<file path="src/rtl/dram_arbiter_if.sv">
// dram_arbiter_if: CPU, DMA and DRAM-core signals around the arbiter
interface dram_arbiter_if;
  logic        CPU_CS;
  logic        CPU_AS;
  logic        CPU_RW;
  logic        CPU_LDS;
  logic        CPU_UDS;
  logic [22:0] CPU_ADDR;
  logic        CPU_DTACK;
  logic        DMA_REQ;
  logic        DMA_RW;
  logic [1:0]  DMA_BE;
  logic [22:0] DMA_ADDR;
  logic        DMA_ACK;
  logic        MEM_START;
  logic        MEM_REFRESH;
  logic [22:0] MEM_ADDR;
  logic        MEM_RW;
  logic        MEM_LDS;
  logic        MEM_UDS;
  logic        MEM_DONE;
  logic [1:0]  GRANT;
  modport slave (
    input  CPU_CS, CPU_AS, CPU_RW, CPU_LDS, CPU_UDS, CPU_ADDR,
    input  DMA_REQ, DMA_RW, DMA_BE, DMA_ADDR, MEM_DONE,
    output CPU_DTACK, DMA_ACK, MEM_START, MEM_REFRESH,
    output MEM_ADDR, MEM_RW, MEM_LDS, MEM_UDS, GRANT
  );
  modport master (
    output CPU_CS, CPU_AS, CPU_RW, CPU_LDS, CPU_UDS, CPU_ADDR,
    output DMA_REQ, DMA_RW, DMA_BE, DMA_ADDR, MEM_DONE,
    input  CPU_DTACK, DMA_ACK, MEM_START, MEM_REFRESH,
    input  MEM_ADDR, MEM_RW, MEM_LDS, MEM_UDS, GRANT
  );
endinterface

</file>
<file path="src/rtl/dram_arbiter.sv">
// dram_arbiter: shares one DRAM core between a 68000 CPU, a DMA master and periodic refresh
module dram_arbiter #(
  parameter int REFRESH_CYCLE_CNT = 150,
  parameter int CNT_W             = 12
) (
  input logic         CLK,
  input logic         RST,
  dram_arbiter_if.slave bus
);
  typedef enum logic [2:0] {IDLE, CPU_ACC, CPU_HOLD, DMA_ACC, REF_ACC} state_t;
  state_t           state_q, state_d;
  logic [CNT_W-1:0] cnt_q, cnt_d;
  logic             pend_q, pend_d;
  logic             last_dma_q, last_dma_d;
  logic             abort_q, abort_d;
  logic             dtack_q, dtack_d;
  logic             ack_q, ack_d;
  logic             start_q, start_d;
  logic             refresh_q, refresh_d;
  logic [22:0]      addr_q, addr_d;
  logic             rw_q, rw_d;
  logic             lds_q, lds_d;
  logic             uds_q, uds_d;
  logic [1:0]       grant_q, grant_d;
  logic             cpu_req;
  assign cpu_req         = !bus.CPU_CS && !bus.CPU_AS;
  assign bus.CPU_DTACK   = dtack_q;
  assign bus.DMA_ACK     = ack_q;
  assign bus.MEM_START   = start_q;
  assign bus.MEM_REFRESH = refresh_q;
  assign bus.MEM_ADDR    = addr_q;
  assign bus.MEM_RW      = rw_q;
  assign bus.MEM_LDS     = lds_q;
  assign bus.MEM_UDS     = uds_q;
  assign bus.GRANT       = grant_q;
  // next state: refresh timer, fixed-priority/round-robin arbitration and per-owner completion
  always_comb begin
    state_d    = state_q;
    cnt_d      = &cnt_q ? cnt_q : cnt_q + 1'b1;
    pend_d     = pend_q | (cnt_d == CNT_W'(REFRESH_CYCLE_CNT));
    last_dma_d = last_dma_q;
    abort_d    = abort_q;
    dtack_d    = dtack_q;
    ack_d      = 1'b0;
    start_d    = 1'b0;
    refresh_d  = 1'b0;
    addr_d     = addr_q;
    rw_d       = rw_q;
    lds_d      = lds_q;
    uds_d      = uds_q;
    grant_d    = grant_q;
    case (state_q)
      IDLE: begin
        if (pend_q) begin
          state_d   = REF_ACC;
          cnt_d     = '0;
          pend_d    = 1'b0;
          refresh_d = 1'b1;
          rw_d      = 1'b1;
          lds_d     = 1'b1;
          uds_d     = 1'b1;
          grant_d   = 2'b11;
        end else if (cpu_req && (!bus.DMA_REQ || last_dma_q)) begin
          state_d    = CPU_ACC;
          start_d    = 1'b1;
          addr_d     = bus.CPU_ADDR;
          rw_d       = bus.CPU_RW;
          lds_d      = bus.CPU_LDS;
          uds_d      = bus.CPU_UDS;
          last_dma_d = 1'b0;
          abort_d    = 1'b0;
          grant_d    = 2'b01;
        end else if (bus.DMA_REQ) begin
          state_d    = DMA_ACC;
          start_d    = 1'b1;
          addr_d     = bus.DMA_ADDR;
          rw_d       = bus.DMA_RW;
          lds_d      = ~bus.DMA_BE[0];
          uds_d      = ~bus.DMA_BE[1];
          last_dma_d = 1'b1;
          grant_d    = 2'b10;
        end
      end
      CPU_ACC: begin
        abort_d = abort_q | bus.CPU_AS;
        if (bus.MEM_DONE) begin
          state_d = abort_d ? IDLE : CPU_HOLD;
          dtack_d = abort_d;
          grant_d = abort_d ? 2'b00 : grant_q;
        end
      end
      CPU_HOLD: begin
        if (bus.CPU_AS) begin
          state_d = IDLE;
          dtack_d = 1'b1;
          grant_d = 2'b00;
        end
      end
      DMA_ACC: begin
        if (bus.MEM_DONE) begin
          state_d = IDLE;
          ack_d   = 1'b1;
          grant_d = 2'b00;
        end
      end
      REF_ACC: begin
        if (bus.MEM_DONE) begin
          state_d = IDLE;
          grant_d = 2'b00;
        end
      end
      default: state_d = IDLE;
    endcase
  end
  // state register; reset abandons any access in flight without a DTACK or ACK
  always_ff @(posedge CLK or negedge RST) begin
    if (!RST) begin
      state_q    <= IDLE;
      cnt_q      <= '0;
      pend_q     <= 1'b0;
      last_dma_q <= 1'b1;
      abort_q    <= 1'b0;
      dtack_q    <= 1'b1;
      ack_q      <= 1'b0;
      start_q    <= 1'b0;
      refresh_q  <= 1'b0;
      addr_q     <= '0;
      rw_q       <= 1'b1;
      lds_q      <= 1'b1;
      uds_q      <= 1'b1;
      grant_q    <= 2'b00;
    end else begin
      state_q    <= state_d;
      cnt_q      <= cnt_d;
      pend_q     <= pend_d;
      last_dma_q <= last_dma_d;
      abort_q    <= abort_d;
      dtack_q    <= dtack_d;
      ack_q      <= ack_d;
      start_q    <= start_d;
      refresh_q  <= refresh_d;
      addr_q     <= addr_d;
      rw_q       <= rw_d;
      lds_q      <= lds_d;
      uds_q      <= uds_d;
      grant_q    <= grant_d;
    end
  end
endmodule

</file>
<file path="src/flat_wrapper.sv">
// flat-port wrapper written by rule: the top's interface ports become plain ports
module dram_arbiter_flat 
#(
  parameter int REFRESH_CYCLE_CNT = 150,
  parameter int CNT_W             = 12
)
  (CLK, RST, bus_CPU_CS, bus_CPU_AS, bus_CPU_RW, bus_CPU_LDS, bus_CPU_UDS, bus_CPU_ADDR, bus_DMA_REQ, bus_DMA_RW, bus_DMA_BE, bus_DMA_ADDR, bus_MEM_DONE, bus_CPU_DTACK, bus_DMA_ACK, bus_MEM_START, bus_MEM_REFRESH, bus_MEM_ADDR, bus_MEM_RW, bus_MEM_LDS, bus_MEM_UDS, bus_GRANT);
  dram_arbiter_if bus_i ();
  input logic CLK;
  input logic RST;
  input wire logic [$bits(bus_i.CPU_CS)-1:0] bus_CPU_CS;
  input wire logic [$bits(bus_i.CPU_AS)-1:0] bus_CPU_AS;
  input wire logic [$bits(bus_i.CPU_RW)-1:0] bus_CPU_RW;
  input wire logic [$bits(bus_i.CPU_LDS)-1:0] bus_CPU_LDS;
  input wire logic [$bits(bus_i.CPU_UDS)-1:0] bus_CPU_UDS;
  input wire logic [$bits(bus_i.CPU_ADDR)-1:0] bus_CPU_ADDR;
  input wire logic [$bits(bus_i.DMA_REQ)-1:0] bus_DMA_REQ;
  input wire logic [$bits(bus_i.DMA_RW)-1:0] bus_DMA_RW;
  input wire logic [$bits(bus_i.DMA_BE)-1:0] bus_DMA_BE;
  input wire logic [$bits(bus_i.DMA_ADDR)-1:0] bus_DMA_ADDR;
  input wire logic [$bits(bus_i.MEM_DONE)-1:0] bus_MEM_DONE;
  output wire logic [$bits(bus_i.CPU_DTACK)-1:0] bus_CPU_DTACK;
  output wire logic [$bits(bus_i.DMA_ACK)-1:0] bus_DMA_ACK;
  output wire logic [$bits(bus_i.MEM_START)-1:0] bus_MEM_START;
  output wire logic [$bits(bus_i.MEM_REFRESH)-1:0] bus_MEM_REFRESH;
  output wire logic [$bits(bus_i.MEM_ADDR)-1:0] bus_MEM_ADDR;
  output wire logic [$bits(bus_i.MEM_RW)-1:0] bus_MEM_RW;
  output wire logic [$bits(bus_i.MEM_LDS)-1:0] bus_MEM_LDS;
  output wire logic [$bits(bus_i.MEM_UDS)-1:0] bus_MEM_UDS;
  output wire logic [$bits(bus_i.GRANT)-1:0] bus_GRANT;
  assign bus_i.CPU_CS = bus_CPU_CS;
  assign bus_i.CPU_AS = bus_CPU_AS;
  assign bus_i.CPU_RW = bus_CPU_RW;
  assign bus_i.CPU_LDS = bus_CPU_LDS;
  assign bus_i.CPU_UDS = bus_CPU_UDS;
  assign bus_i.CPU_ADDR = bus_CPU_ADDR;
  assign bus_i.DMA_REQ = bus_DMA_REQ;
  assign bus_i.DMA_RW = bus_DMA_RW;
  assign bus_i.DMA_BE = bus_DMA_BE;
  assign bus_i.DMA_ADDR = bus_DMA_ADDR;
  assign bus_i.MEM_DONE = bus_MEM_DONE;
  assign bus_CPU_DTACK = bus_i.CPU_DTACK;
  assign bus_DMA_ACK = bus_i.DMA_ACK;
  assign bus_MEM_START = bus_i.MEM_START;
  assign bus_MEM_REFRESH = bus_i.MEM_REFRESH;
  assign bus_MEM_ADDR = bus_i.MEM_ADDR;
  assign bus_MEM_RW = bus_i.MEM_RW;
  assign bus_MEM_LDS = bus_i.MEM_LDS;
  assign bus_MEM_UDS = bus_i.MEM_UDS;
  assign bus_GRANT = bus_i.GRANT;
  dram_arbiter #(.REFRESH_CYCLE_CNT(REFRESH_CYCLE_CNT), .CNT_W(CNT_W)) u_core (.CLK(CLK), .RST(RST), .bus(bus_i));
endmodule
</file>
<file path="config.mk">
export PLATFORM = ihp-sg13g2
export DESIGN_NAME = dram_arbiter_flat
export DESIGN_NICKNAME = d
export VERILOG_FILES = /design/src/rtl/dram_arbiter_if.sv /design/src/rtl/dram_arbiter.sv /design/src/flat_wrapper.sv
export SDC_FILE = /design/constraint.sdc
export NUM_CORES = 1
export LEC_CHECK = 0
export BUFFER_PORTS_ARGS = -buffer_cell sg13g2_buf_2
export CAP_MARGIN = 10
export CORE_MARGIN = 20
export CORE_UTILIZATION = 49
export DETAILED_ROUTE_END_ITERATION = 10
export HOLD_SLACK_MARGIN = 0.03
export PLACE_DENSITY = 0.83
export SLEW_MARGIN = 40
export SYNTH_ARGS = -nofsm -noshare
export SYNTH_HDL_FRONTEND = slang
export SYNTH_SLANG_ARGS = --single-unit
</file>
<file path="constraint.sdc">
create_clock -name CLK -period 2.7 [get_ports CLK]
set_input_delay 0.54 -clock CLK [delete_from_list [all_inputs] [get_ports CLK]]
set_output_delay 0.54 -clock CLK [all_outputs]
set_load 0.02 [all_outputs]
</file>
==> results by group, run 1 <==
Run status
  • Status: completed

Layout
  • Post-Route Utilization: 61.0%
  • Antenna Cells: 0
  • Area growth from synthesis to final layout: 19.8%
  • Share of layout cells above drive strength 1: 31.7%
  • Fin cells: 344
  • Most common cell after layout, fill and taps aside: buf_2
  • Fillers: 478
  • Most frequent cells in the layout: buf_2, dfrbpq_1, mux2_1
  • Nets: 398

Setup path
  • Worst path required time: 2.81 ns
  • Startpoint types: primary input
  • Setup crit start: bus_CPU_AS
  • CP top delay family: buffers and inverters
  • Critical Path Fanout Max: 8
  • Reg2reg end: u_core.bus.MEM_ADDR[4]$_DFFE_PN0P_
  • Reg-to-reg startpoint: u_core.state_q[2]$_DFFE_PN0P_
  • Critical Path Slowest Stage Cell: nor2_1
  • Buffers plus inverters on the worst setup path: 3
  • Worst setup EP type: flop
  • Reg-to-reg slack, setup: 1.12 ns
  • CP arrival: 1.77 ns
  • CP Class: primary input to flop
  • CP peak stage delay: 0.26 ns
  • Reg2Reg Depth: 6
  • Crit-path cells: buf_2 -> or2_1 -> nor2_1 -> buf_2 -> buf_1 -> mux2_1 -> mux2_1

Clocking
  • Cts bufs inserted: 9
  • Post-CTS resize count: 0
  • Clk Latency, worst-skew pair: 0.23 ns
  • CTS Hold Bufs: 0
  • Root Driver: buf_4
  • Clk sinks: 50
  • CTS clk-pin slew, worst paths: 0.05 ns
  • CTS tree: done
  • H-tree depth: 3
  • Max clock buf depth: 2
  • Number of post-CTS setup repair buffers: 0

Timing
  • Max Fclk: 602 MHz
  • Worst hold slack: 0.287 ns
  • RSZ-0062 raised after global routing: false
  • Max-slew violations: 0
  • Worst slew margin: 85.4%
  • Minimum clock period: 1.66 ns
  • Layout Skew: 0.00409 ns
  • Final setup fails: 0
  • Max-fanout violation count: 0
  • Crit share post-route: 61.5%
  • Fin Setup TNS: 0 ns
  • Slew at the pin with the worst max-slew slack: 0.366 ns
  • Final hold vios: 0

Min path
  • WHS Endpoint: u_core.bus.MEM_RW$_DFFE_PN1P_
  • Hold crit path type: flop to flop
  • Hold depth: 2
  • Hold path startpoint: u_core.bus.MEM_RW$_DFFE_PN1P_

Synth
  • Mapped Cells: 230
  • Cell taking the most area after synthesis: dfrbpq_1
  • Largest cells by area after synthesis: dfrbpq_1, mux2_1, mux2_2
  • Yosys top cell area share: 52.2%
  • Post-Syn Nets: 288
  • Distinct cells, synth: 31
  • Seq/Total Area, Yosys: 52.2%
  • Yosys reg bits: 50
  • Synth Cell Area: 4690 µm²
  • Post-synthesis area per instance: 20.4 µm²
  • Synth warn: 1

Routing
  • DRC viols: 0
  • DR WL Metal3: 4050 µm
  • Final wirelength: 9180 µm
  • Detail Route Antenna Nets: 0
  • Routed wire per std cell: 26.7 µm
  • Metal2 Wirelength: 4960 µm
  • Vias/cell: 5.79
  • Metal4 WL: 165 µm
  • DR vias: 1,993
  • DR pass1 iterations: 4
  • Initial drt markers: 96
  • Top layer used by detailed routing: Metal4

Global route
  • All-Layer GR Usage: 6.70%
  • First-pass GRT wire length: 14,000 µm
  • Number of global-route vias before repair: 2,053
  • Initial antenna violation count: 0
  • GRT overflow: 0
  • Largest net degree at the start of global routing: 9

Power and ir drop
  • Comb pwr share: 31.5%
  • Power Dens Cells: 442 nW/µm²
  • Worst ir drop on vdd: 2560 µV
  • Part of the power in registers: 57.0%
  • Pleak: 259 nW
  • Clk pwr share: 11.5%
  • Internal power: 1.86 mW
  • Net Sw Power: 624 µW
  • Switching share of power: 25.1%

Floorplanning
  • Tapcell count: 0
  • Site row count: 25
  • Die ar.: 19,000 µm²
  • I/O pin cnt: 90
  • Core Region: 9210 µm²
  • Initial Util: 50.9%
  • DIE HEIGHT: 138 µm
  • Die Wd: 138 µm

Placement
  • Final GP Congestion: 0.578
  • DP HPWL: 7630 µm
  • Placed instance count: 329
  • Port bufs: 89

Job
  • Max-Cap Viols: 0
-- worst reg2reg max path, stage by stage, from the launching register on --
cell and delay, ns:
dfrbpq_1 0.25, nor3_2 0.27, o21ai_1 0.17, or2_1 0.27, inv_16 0.05, buf_1 0.22, mux2_2 0.23
-- state kept, by name, indices dropped and copies added (netlist names), 2 cells and up --
register and flops:
u_core.state_q 3, u_core.bus.GRANT 2, u_core.cnt_q 12, u_core.bus.MEM_ADDR 23
-- worst max path at each step --
stage                                     endpoint  slack (ns)  cells after the start
4_1_cts        u_core.bus.MEM_ADDR[13]$_DFFE_PN0P_        1.06                      7
2_1_floorplan  u_core.bus.MEM_ADDR[10]$_DFFE_PN0P_        1.23                      7
3_5_place_dp   u_core.bus.MEM_ADDR[12]$_DFFE_PN0P_        0.80                      7
5_1_grt        u_core.bus.MEM_ADDR[13]$_DFFE_PN0P_        0.97                      7
3_3_place_gp   u_core.bus.MEM_ADDR[10]$_DFFE_PN0P_        0.85                      7
6_report       u_core.bus.MEM_ADDR[14]$_DFFE_PN0P_        1.04                      7
-- layer usage --
metal,GRT usage (%),vias to the layer above
Metal1,-,1083
Metal2,17.4,879
Metal4,0,0
Metal5,0,-
Metal3,10.3,31
-- kinds of logic (layout without fill, tap and decap cells) --
kind of cell	Yosys count	count (layout)	synth area share, %
buffers and inverters	22	136	6.07
muxes	50	50	19.6
AOI/OAI and AO/OA	33	33	7.00
DFF	50	50	52.2
xor gates and xnor gates	4	4	1.24
and+or+nand+nor	71	71	13.8
-- power groups by stage --
| stage | logic (mW) | clock network [mW] | registers [mW] |
|---|---|---|---|
| 2_1_floorplan | 0.476 | 0 | 1.52 |
| 3_3_place_gp | 0.775 | 0 | 1.43 |
| 3_5_place_dp | 0.791 | 0 | 1.44 |
| 4_1_cts | 0.793 | 0.296 | 1.42 |
| 5_1_grt | 0.837 | 0.319 | 1.44 |
| 6_report | 0.782 | 0.287 | 1.42 |
-- layout make-up --
| class | instances | area (µm²) | area share (%) |
|---|---|---|---|
| Sequential cell | 50 | 2450 | 43.6 |
| Multi-Input combinational cell | 158 | 1960 | 34.8 |
| Timing Repair Buffer | 110 | 962 | 17.1 |
| Clock buffer | 9 | 131 | 2.32 |
| Inverter | 11 | 88.9 | 1.58 |
| Clock inverter | 6 | 32.7 | 0.581 |
-- through the flow --
step	instance area, µm²	worst slack (ns)	power, mW
finish	5620	1.04	2.49
global route	5620	0.972	2.59
CTS	5620	1.06	2.51
detailed placement	5460	0.802	2.23
global placement	5460	0.849	2.20
floorplan	4690	1.23	1.99
-- synthesized netlist by cell type (all sizes together) --
cell / instances
a21o: 2
a21oi: 15
a221oi: 3
a22oi: 3
and2: 5
and4: 4
buf: 11
dfrbpq: 50
inv: 11
mux2: 50
nand2: 13
nand2b: 4
nand3: 4
nand3b: 1
nand4: 3
nor2: 12
nor2b: 7
nor3: 12
nor4: 1
o21ai: 10
or2: 3
or3: 1
or4: 1
xnor2: 3
xor2: 1
(Power assumes the default switching activity.)
==> run 2: changes to the inputs <==
==> constraint.sdc (replaced) <==
create_clock -name CLK -period 1.6 [get_ports CLK]
set_input_delay 0.32 -clock CLK [delete_from_list [all_inputs] [get_ports CLK]]
set_output_delay 0.32 -clock CLK [all_outputs]
set_load 0.02 [all_outputs]
==> results by group, run 2 (synthesis results as in run 1) <==
Clocking
  • Clk sinks: 50
  • Max clock buf depth: 2
  • CTS Hold Bufs: 0
  • Cts bufs inserted: 9
  • Clk Latency, worst-skew pair: 0.24 ns
  • H-tree depth: 3
  • CTS clk-pin slew, worst paths: 0.05 ns
  • CTS tree: done
  • Root Driver: buf_4
  • Post-CTS resize count: 0
  • Number of post-CTS setup repair buffers: 0

Timing
  • Max Fclk: 765 MHz
  • Worst slew margin: 84.6%
  • Final hold vios: 0
  • Crit share post-route: 81.7%
  • Max-slew violations: 0
  • Minimum clock period: 1.31 ns
  • Worst hold slack: 0.276 ns
  • Final setup fails: 0
  • Slew at the pin with the worst max-slew slack: 0.386 ns
  • Max-fanout violation count: 0
  • Layout Skew: 0.00838 ns
  • RSZ-0062 raised after global routing: false
  • Fin Setup TNS: 0 ns

Floorplanning
  • Core Region: 9210 µm²
  • DIE HEIGHT: 138 µm
  • Die Wd: 138 µm
  • Initial Util: 50.9%
  • Site row count: 25
  • I/O pin cnt: 90
  • Tapcell count: 0
  • Die ar.: 19,000 µm²

Placement
  • DP HPWL: 7580 µm
  • Final GP Congestion: 0.580
  • DP Area: 5510 µm²
  • Port bufs: 89

Setup path
  • Reg2Reg Depth: 6
  • Startpoint types: flop
  • Critical Path Slowest Stage Cell: dfrbpq_1
  • Buffers plus inverters on the worst setup path: 2
  • Reg2reg end: u_core.bus.MEM_ADDR[6]$_DFFE_PN0P_
  • Worst setup EP type: flop
  • Reg-to-reg slack, setup: 0.29 ns
  • CP top delay family: simple AND/OR/NAND/NOR gates
  • Reg-to-reg startpoint: u_core.state_q[2]$_DFFE_PN0P_
  • Crit-path cells: nor3_2 -> o21ai_1 -> or2_1 -> inv_16 -> buf_1 -> mux2_1
  • CP Class: flop to flop
  • CP peak stage delay: 0.26 ns
  • Critical Path Fanout Max: 8
  • Worst path required time: 1.71 ns
  • CP arrival: 1.42 ns

Power and ir drop
  • PnR Total Power: 4.23 mW
  • Power Dens Cells: 746 nW/µm²
  • Pleak: 256 nW
  • Worst ir drop on vdd: 4520 µV

Global route
  • GRT overflow: 0
  • All-Layer GR Usage: 6.74%
  • Largest net degree at the start of global routing: 9
  • First-pass GRT wire length: 14,000 µm
  • Number of global-route vias before repair: 2,070
  • Initial antenna violation count: 0

Layout
  • Area of the multi-input gates: 1960 µm²
  • Max reg flops: 23
  • Antenna Cells: 0
  • Nets: 401
  • Area growth from synthesis to final layout: 20.9%
  • Fillers: 474
  • Most common cell after layout, fill and taps aside: buf_2
  • Post-Route Utilization: 61.6%
  • Post-route design area: 5670 µm²
  • Most frequent cells in the layout: buf_2, dfrbpq_1, mux2_1
  • Share of layout cells above drive strength 1: 32.9%
  • Register area: 2450 µm²

Routing
  • DR pass1 iterations: 4
  • Detail Route Antenna Nets: 0
  • Final wirelength: 9250 µm
  • DR vias: 1,997
  • Routed wire per std cell: 26.7 µm
  • DRC viols: 0
  • Initial drt markers: 93
  • Vias/cell: 5.76

Min path
  • Hold path startpoint: bus_MEM_DONE
  • Hold depth: 3
  • WHS Endpoint: u_core.bus.DMA_ACK$_DFF_PN0_
  • Hold crit path type: primary input to flop

Run status
  • Status: completed

Job
  • Max-Cap Viols: 0
## run 2: report_power, final
group | switching, mW | total [mW] | internal (mW)
combinational | 0.661 | 1.35 | 0.694
sequential | 0.142 | 2.39 | 2.25
clock | 0.269 | 0.488 | 0.218
total | 1.07 | 4.23 | 3.16
## run 2: metal layers
| layer | vias up | routed length (µm) | global-route usage [%] |
|---|---|---|---|
| Metal2 | 888 | 4970 | 17.0 |
| Metal5 | - | 0 | 0 |
| Metal3 | 20 | 4200 | 10.7 |
| Metal4 | 0 | 90 | 0 |
| Metal1 | 1089 | - | - |
## run 2: how the worst max path moves through the flow
stage               depth (start not counted)                                  end                          start
floorplan                                   7  u_core.bus.MEM_ADDR[10]$_DFFE_PN0P_                     bus_CPU_AS
global placement                            7  u_core.bus.MEM_ADDR[10]$_DFFE_PN0P_                     bus_CPU_AS
detailed placement                          7   u_core.bus.MEM_ADDR[6]$_DFFE_PN0P_                     bus_CPU_AS
CTS                                         6   u_core.bus.MEM_ADDR[6]$_DFFE_PN0P_  u_core.state_q[2]$_DFFE_PN0P_
global route                                4              u_core.pend_q$_DFF_PN0_      u_core.cnt_q[0]$_DFF_PN0_
finish                                      6   u_core.bus.MEM_ADDR[6]$_DFFE_PN0P_  u_core.state_q[2]$_DFFE_PN0P_
## run 2: worst reg2reg max path: cells and delay by family (launching register included)
kind,cells,stage delay [ns]
mux,1,0.22
compound gates,1,0.08
flops,1,0.26
simple gates,2,0.37
buf+inv,2,0.25
## run 2: area by class of cell
type | instances | share of cell area, %
flip-flops and latches | 50 | 43.2
multi-input cells | 158 | 34.5
repair buffers | 113 | 17.9
clock buffers | 9 | 2.30
inverters | 11 | 1.57
clock inverters | 6 | 0.576
## run 2: metrics by stage
step	cells	worst slack, ns
floorplan	230	0.346
global placement	332	0.185
detailed placement	332	0.134
CTS	347	0.291
global route	347	0.175
finish	347	0.293
==> run 3: changes to the inputs <==
--- a/config.mk
+++ b/config.mk
@@ -5,13 +5,14 @@
 export SDC_FILE = /design/constraint.sdc
 export NUM_CORES = 1
 export LEC_CHECK = 0
+export ABC_AREA = 1
 export BUFFER_PORTS_ARGS = -buffer_cell sg13g2_buf_2
 export CAP_MARGIN = 10
 export CORE_MARGIN = 20
-export CORE_UTILIZATION = 49
+export CORE_UTILIZATION = 46
 export DETAILED_ROUTE_END_ITERATION = 10
 export HOLD_SLACK_MARGIN = 0.03
-export PLACE_DENSITY = 0.83
+export PLACE_DENSITY = 0.82
 export SLEW_MARGIN = 40
 export SYNTH_ARGS = -nofsm -noshare
 export SYNTH_HDL_FRONTEND = slang
==> constraint.sdc (replaced) <==
create_clock -name CLK -period 1.1 [get_ports CLK]
set_input_delay 0.22 -clock CLK [delete_from_list [all_inputs] [get_ports CLK]]
set_output_delay 0.22 -clock CLK [all_outputs]
set_load 0.02 [all_outputs]
==> results by group, run 3 <==
Global route
  • GRT overflow: 0
  • First-pass GRT wire length: 15,200 µm
  • Number of global-route vias before repair: 2,440
  • All-Layer GR Usage: 7.11%
  • Largest net degree at the start of global routing: 9
  • Initial antenna violation count: 0

Setup path
  • Crit-path cells: nand2_2 -> nor3_2 -> nand4_1 -> buf_2 -> nor3_2 -> buf_1 -> xnor2_1 -> nand2_1 -> nor2_1 -> nor2b_1 -> nor2b_1
  • Critical Path Slowest Stage Cell: dfrbpq_2
  • CP peak stage delay: 0.19 ns
  • Startpoint types: flop
  • Worst path required time: 1.21 ns
  • Reg2Reg Depth: 11
  • Reg2reg end: u_core.pend_q$_DFF_PN0_
  • CP Class: flop to flop
  • Worst setup EP type: flop
  • Reg-to-reg startpoint: u_core.cnt_q[0]$_DFF_PN0_
  • CP arrival: 1.41 ns
  • Critical Path Fanout Max: 3
  • Reg-to-reg slack, setup: -0.20 ns

Power and ir drop
  • Pleak: 238 nW
  • Power Dens Cells: 1000 nW/µm²
  • Worst ir drop on vdd: 8120 µV
  • PnR Total Power: 6.04 mW

Floorplanning
  • I/O pin cnt: 90
  • Die Wd: 138 µm
  • Tapcell count: 0
  • DIE HEIGHT: 138 µm
  • Initial Util: 47.9%
  • Site row count: 25
  • Core Region: 9210 µm²
  • Die ar.: 19,000 µm²

Synth
  • Mux share of post-synthesis cell area: 0.412%
  • Seq/Total Area, Yosys: 55.6%
  • Synth Cell Area: 4410 µm²
  • Yosys top cell area share: 55.6%
  • Post-synthesis area per instance: 15.7 µm²
  • Largest cells by area after synthesis: dfrbpq_1, a21oi_1, o21ai_1
  • Simple-Gate Fraction of Synth Area: 20.2%
  • Most common cell in the synthesized netlist: dfrbpq_1
  • Post-Syn Nets: 338
  • Distinct cells, synth: 22
  • Mapped Cells: 280
  • Xor and xnor area share after synthesis: 2.30%
  • Yosys reg bits: 50
  • Post-synthesis compound-gate area fraction: 16.1%
  • Largest family of logic cells by synthesized area: simple AND/OR/NAND/NOR gates
  • Synth warn: 1
  • Top post-synthesis cells by count: dfrbpq_1, a21oi_1, nor2_1
  • Cell taking the most area after synthesis: dfrbpq_1
  • Synth Flop Type: dfrbpq_1

Routing
  • Initial drt markers: 131
  • Routed wire per std cell: 23.2 µm
  • Final wirelength: 10,100 µm
  • Vias/cell: 5.49
  • DRC viols: 0
  • DR vias: 2,381
  • Detail Route Antenna Nets: 0
  • DR pass1 iterations: 5

Min path
  • WHS Endpoint: u_core.bus.DMA_ACK$_DFF_PN0_
  • Hold path startpoint: bus_MEM_DONE
  • Hold depth: 3
  • Hold crit path type: primary input to flop

Placement
  • DP Area: 5700 µm²
  • Final GP Congestion: 0.601
  • Port bufs: 89
  • DP HPWL: 7920 µm

Timing
  • Minimum clock period: 1.30 ns
  • Worst setup margin: -0.198 ns
  • Max Fclk: 770 MHz
  • Worst hold slack: 0.174 ns
  • Slew at the pin with the worst max-slew slack: 0.222 ns
  • Max-slew violations: 0
  • Max-fanout violation count: 0
  • Crit share post-route: 118%
  • Layout Skew: 0.00545 ns
  • Final hold vios: 0
  • RSZ-0062 raised after global routing: true
  • Worst slew margin: 91.2%
  • Final setup fails: 18

Clocking
  • Root Driver: buf_4
  • Max clock buf depth: 2
  • H-tree depth: 3
  • Clk Latency, worst-skew pair: 0.23 ns
  • Cts bufs inserted: 9
  • CTS clk-pin slew, worst paths: 0.05 ns
  • CTS tree: done
  • Clk sinks: 50

Layout
  • Antenna Cells: 0
  • Area growth from synthesis to final layout: 37.0%
  • Max reg flops: 23
  • Most common cell after layout, fill and taps aside: buf_2
  • Most frequent cells in the layout: buf_2, dfrbpq_1, buf_1
  • Nets: 488
  • Post-route design area: 6040 µm²
  • Share of layout cells above drive strength 1: 35.3%
  • Post-Route Utilization: 65.6%

Job
  • Max-Cap Viols: 0

Run status
  • Status: finished with violations
  • Failing checks: setup timing
## run 3: cell count changes in the layout (fill, tap and decap cells not counted), sizes merged, moves of 5 or more
cell / delta
mux2: -49
buf: +39
nor2: +29
a21oi: +27
o21ai: +23
nand2b: +21
inv: +14
nand2: +10
nor3: -9
and2: -5
nor2b: -5
## run 3: stage by stage
step / setup TNS [ns] / worst slack (ns) / instances
detailed placement: -1.35 / -0.136 / 413
global placement: -0.157 / -0.0280 / 412
CTS: -1.20 / -0.132 / 429
floorplan: -0.630 / -0.0592 / 280
finish: -2.10 / -0.198 / 434
global route: -4.69 / -0.278 / 434
## run 3: timing repair
item,CTS,global route
endpoints found under the setup margin,26,43
gates resized for setup,10,18
pin swaps,3,11
setup buffers,1,5
hold buffers,0,0
## run 3: critical path: cells and delay by family, from the launching register on
family | cells | cell delay, ns
buffers and inverters | 2 | 0.23
xor gates and xnor gates | 1 | 0.09
DFF | 1 | 0.19
and+or+nand+nor | 8 | 0.66
## run 3: how the worst max path moves through the flow
stage,end,slack (ns),cells past startpoint,start
after detailed placement,u_core.pend_q$_DFF_PN0_,-0.14,13,u_core.cnt_q[1]$_DFF_PN0_
after CTS,u_core.pend_q$_DFF_PN0_,-0.13,12,u_core.cnt_q[1]$_DFF_PN0_
after floorplan,u_core.cnt_q[2]$_DFF_PN0_,-0.06,7,u_core.cnt_q[0]$_DFF_PN0_
after global placement,u_core.pend_q$_DFF_PN0_,-0.03,11,u_core.cnt_q[1]$_DFF_PN0_
final,u_core.pend_q$_DFF_PN0_,-0.20,11,u_core.cnt_q[0]$_DFF_PN0_
after global routing,u_core.pend_q$_DFF_PN0_,-0.28,14,u_core.cnt_q[0]$_DFF_PN0_
## run 3: kinds of logic (layout without fill, tap and decap cells)
kind of cell / Yosys count / count (layout)
AND/OR/NAND/NOR: 107 / 107
XOR/XNOR: 7 / 7
buffers and inverters: 38 / 192
multiplexers: 1 / 1
AO/OA/AOI/OAI: 77 / 77
flip-flops: 50 / 50
## run 3: layout make-up
class / count / area [µm²]
Clock inverter: 6 / 32.7
Sequential cell: 50 / 2460
Fill cell: 476 / 3170
Clock buffer: 9 / 131
Inverter: 25 / 138
Timing Repair Buffer: 152 / 1460
Multi-Input combinational cell: 192 / 1820
## run 3: layer usage
metal	track usage (%)	routed length, µm	vias to the layer above
Metal4	0	345	2
Metal1	-	-	1267
Metal3	12.1	4590	46
Metal5	0	23	-
Metal2	16.8	5110	1066
## run 3: report_power, final
group	switching (mW)	total [mW]	internal (mW)
clock	0.392	0.710	0.318
combinational	1.07	1.93	0.860
sequential	0.178	3.40	3.22
total	1.64	6.04	4.40
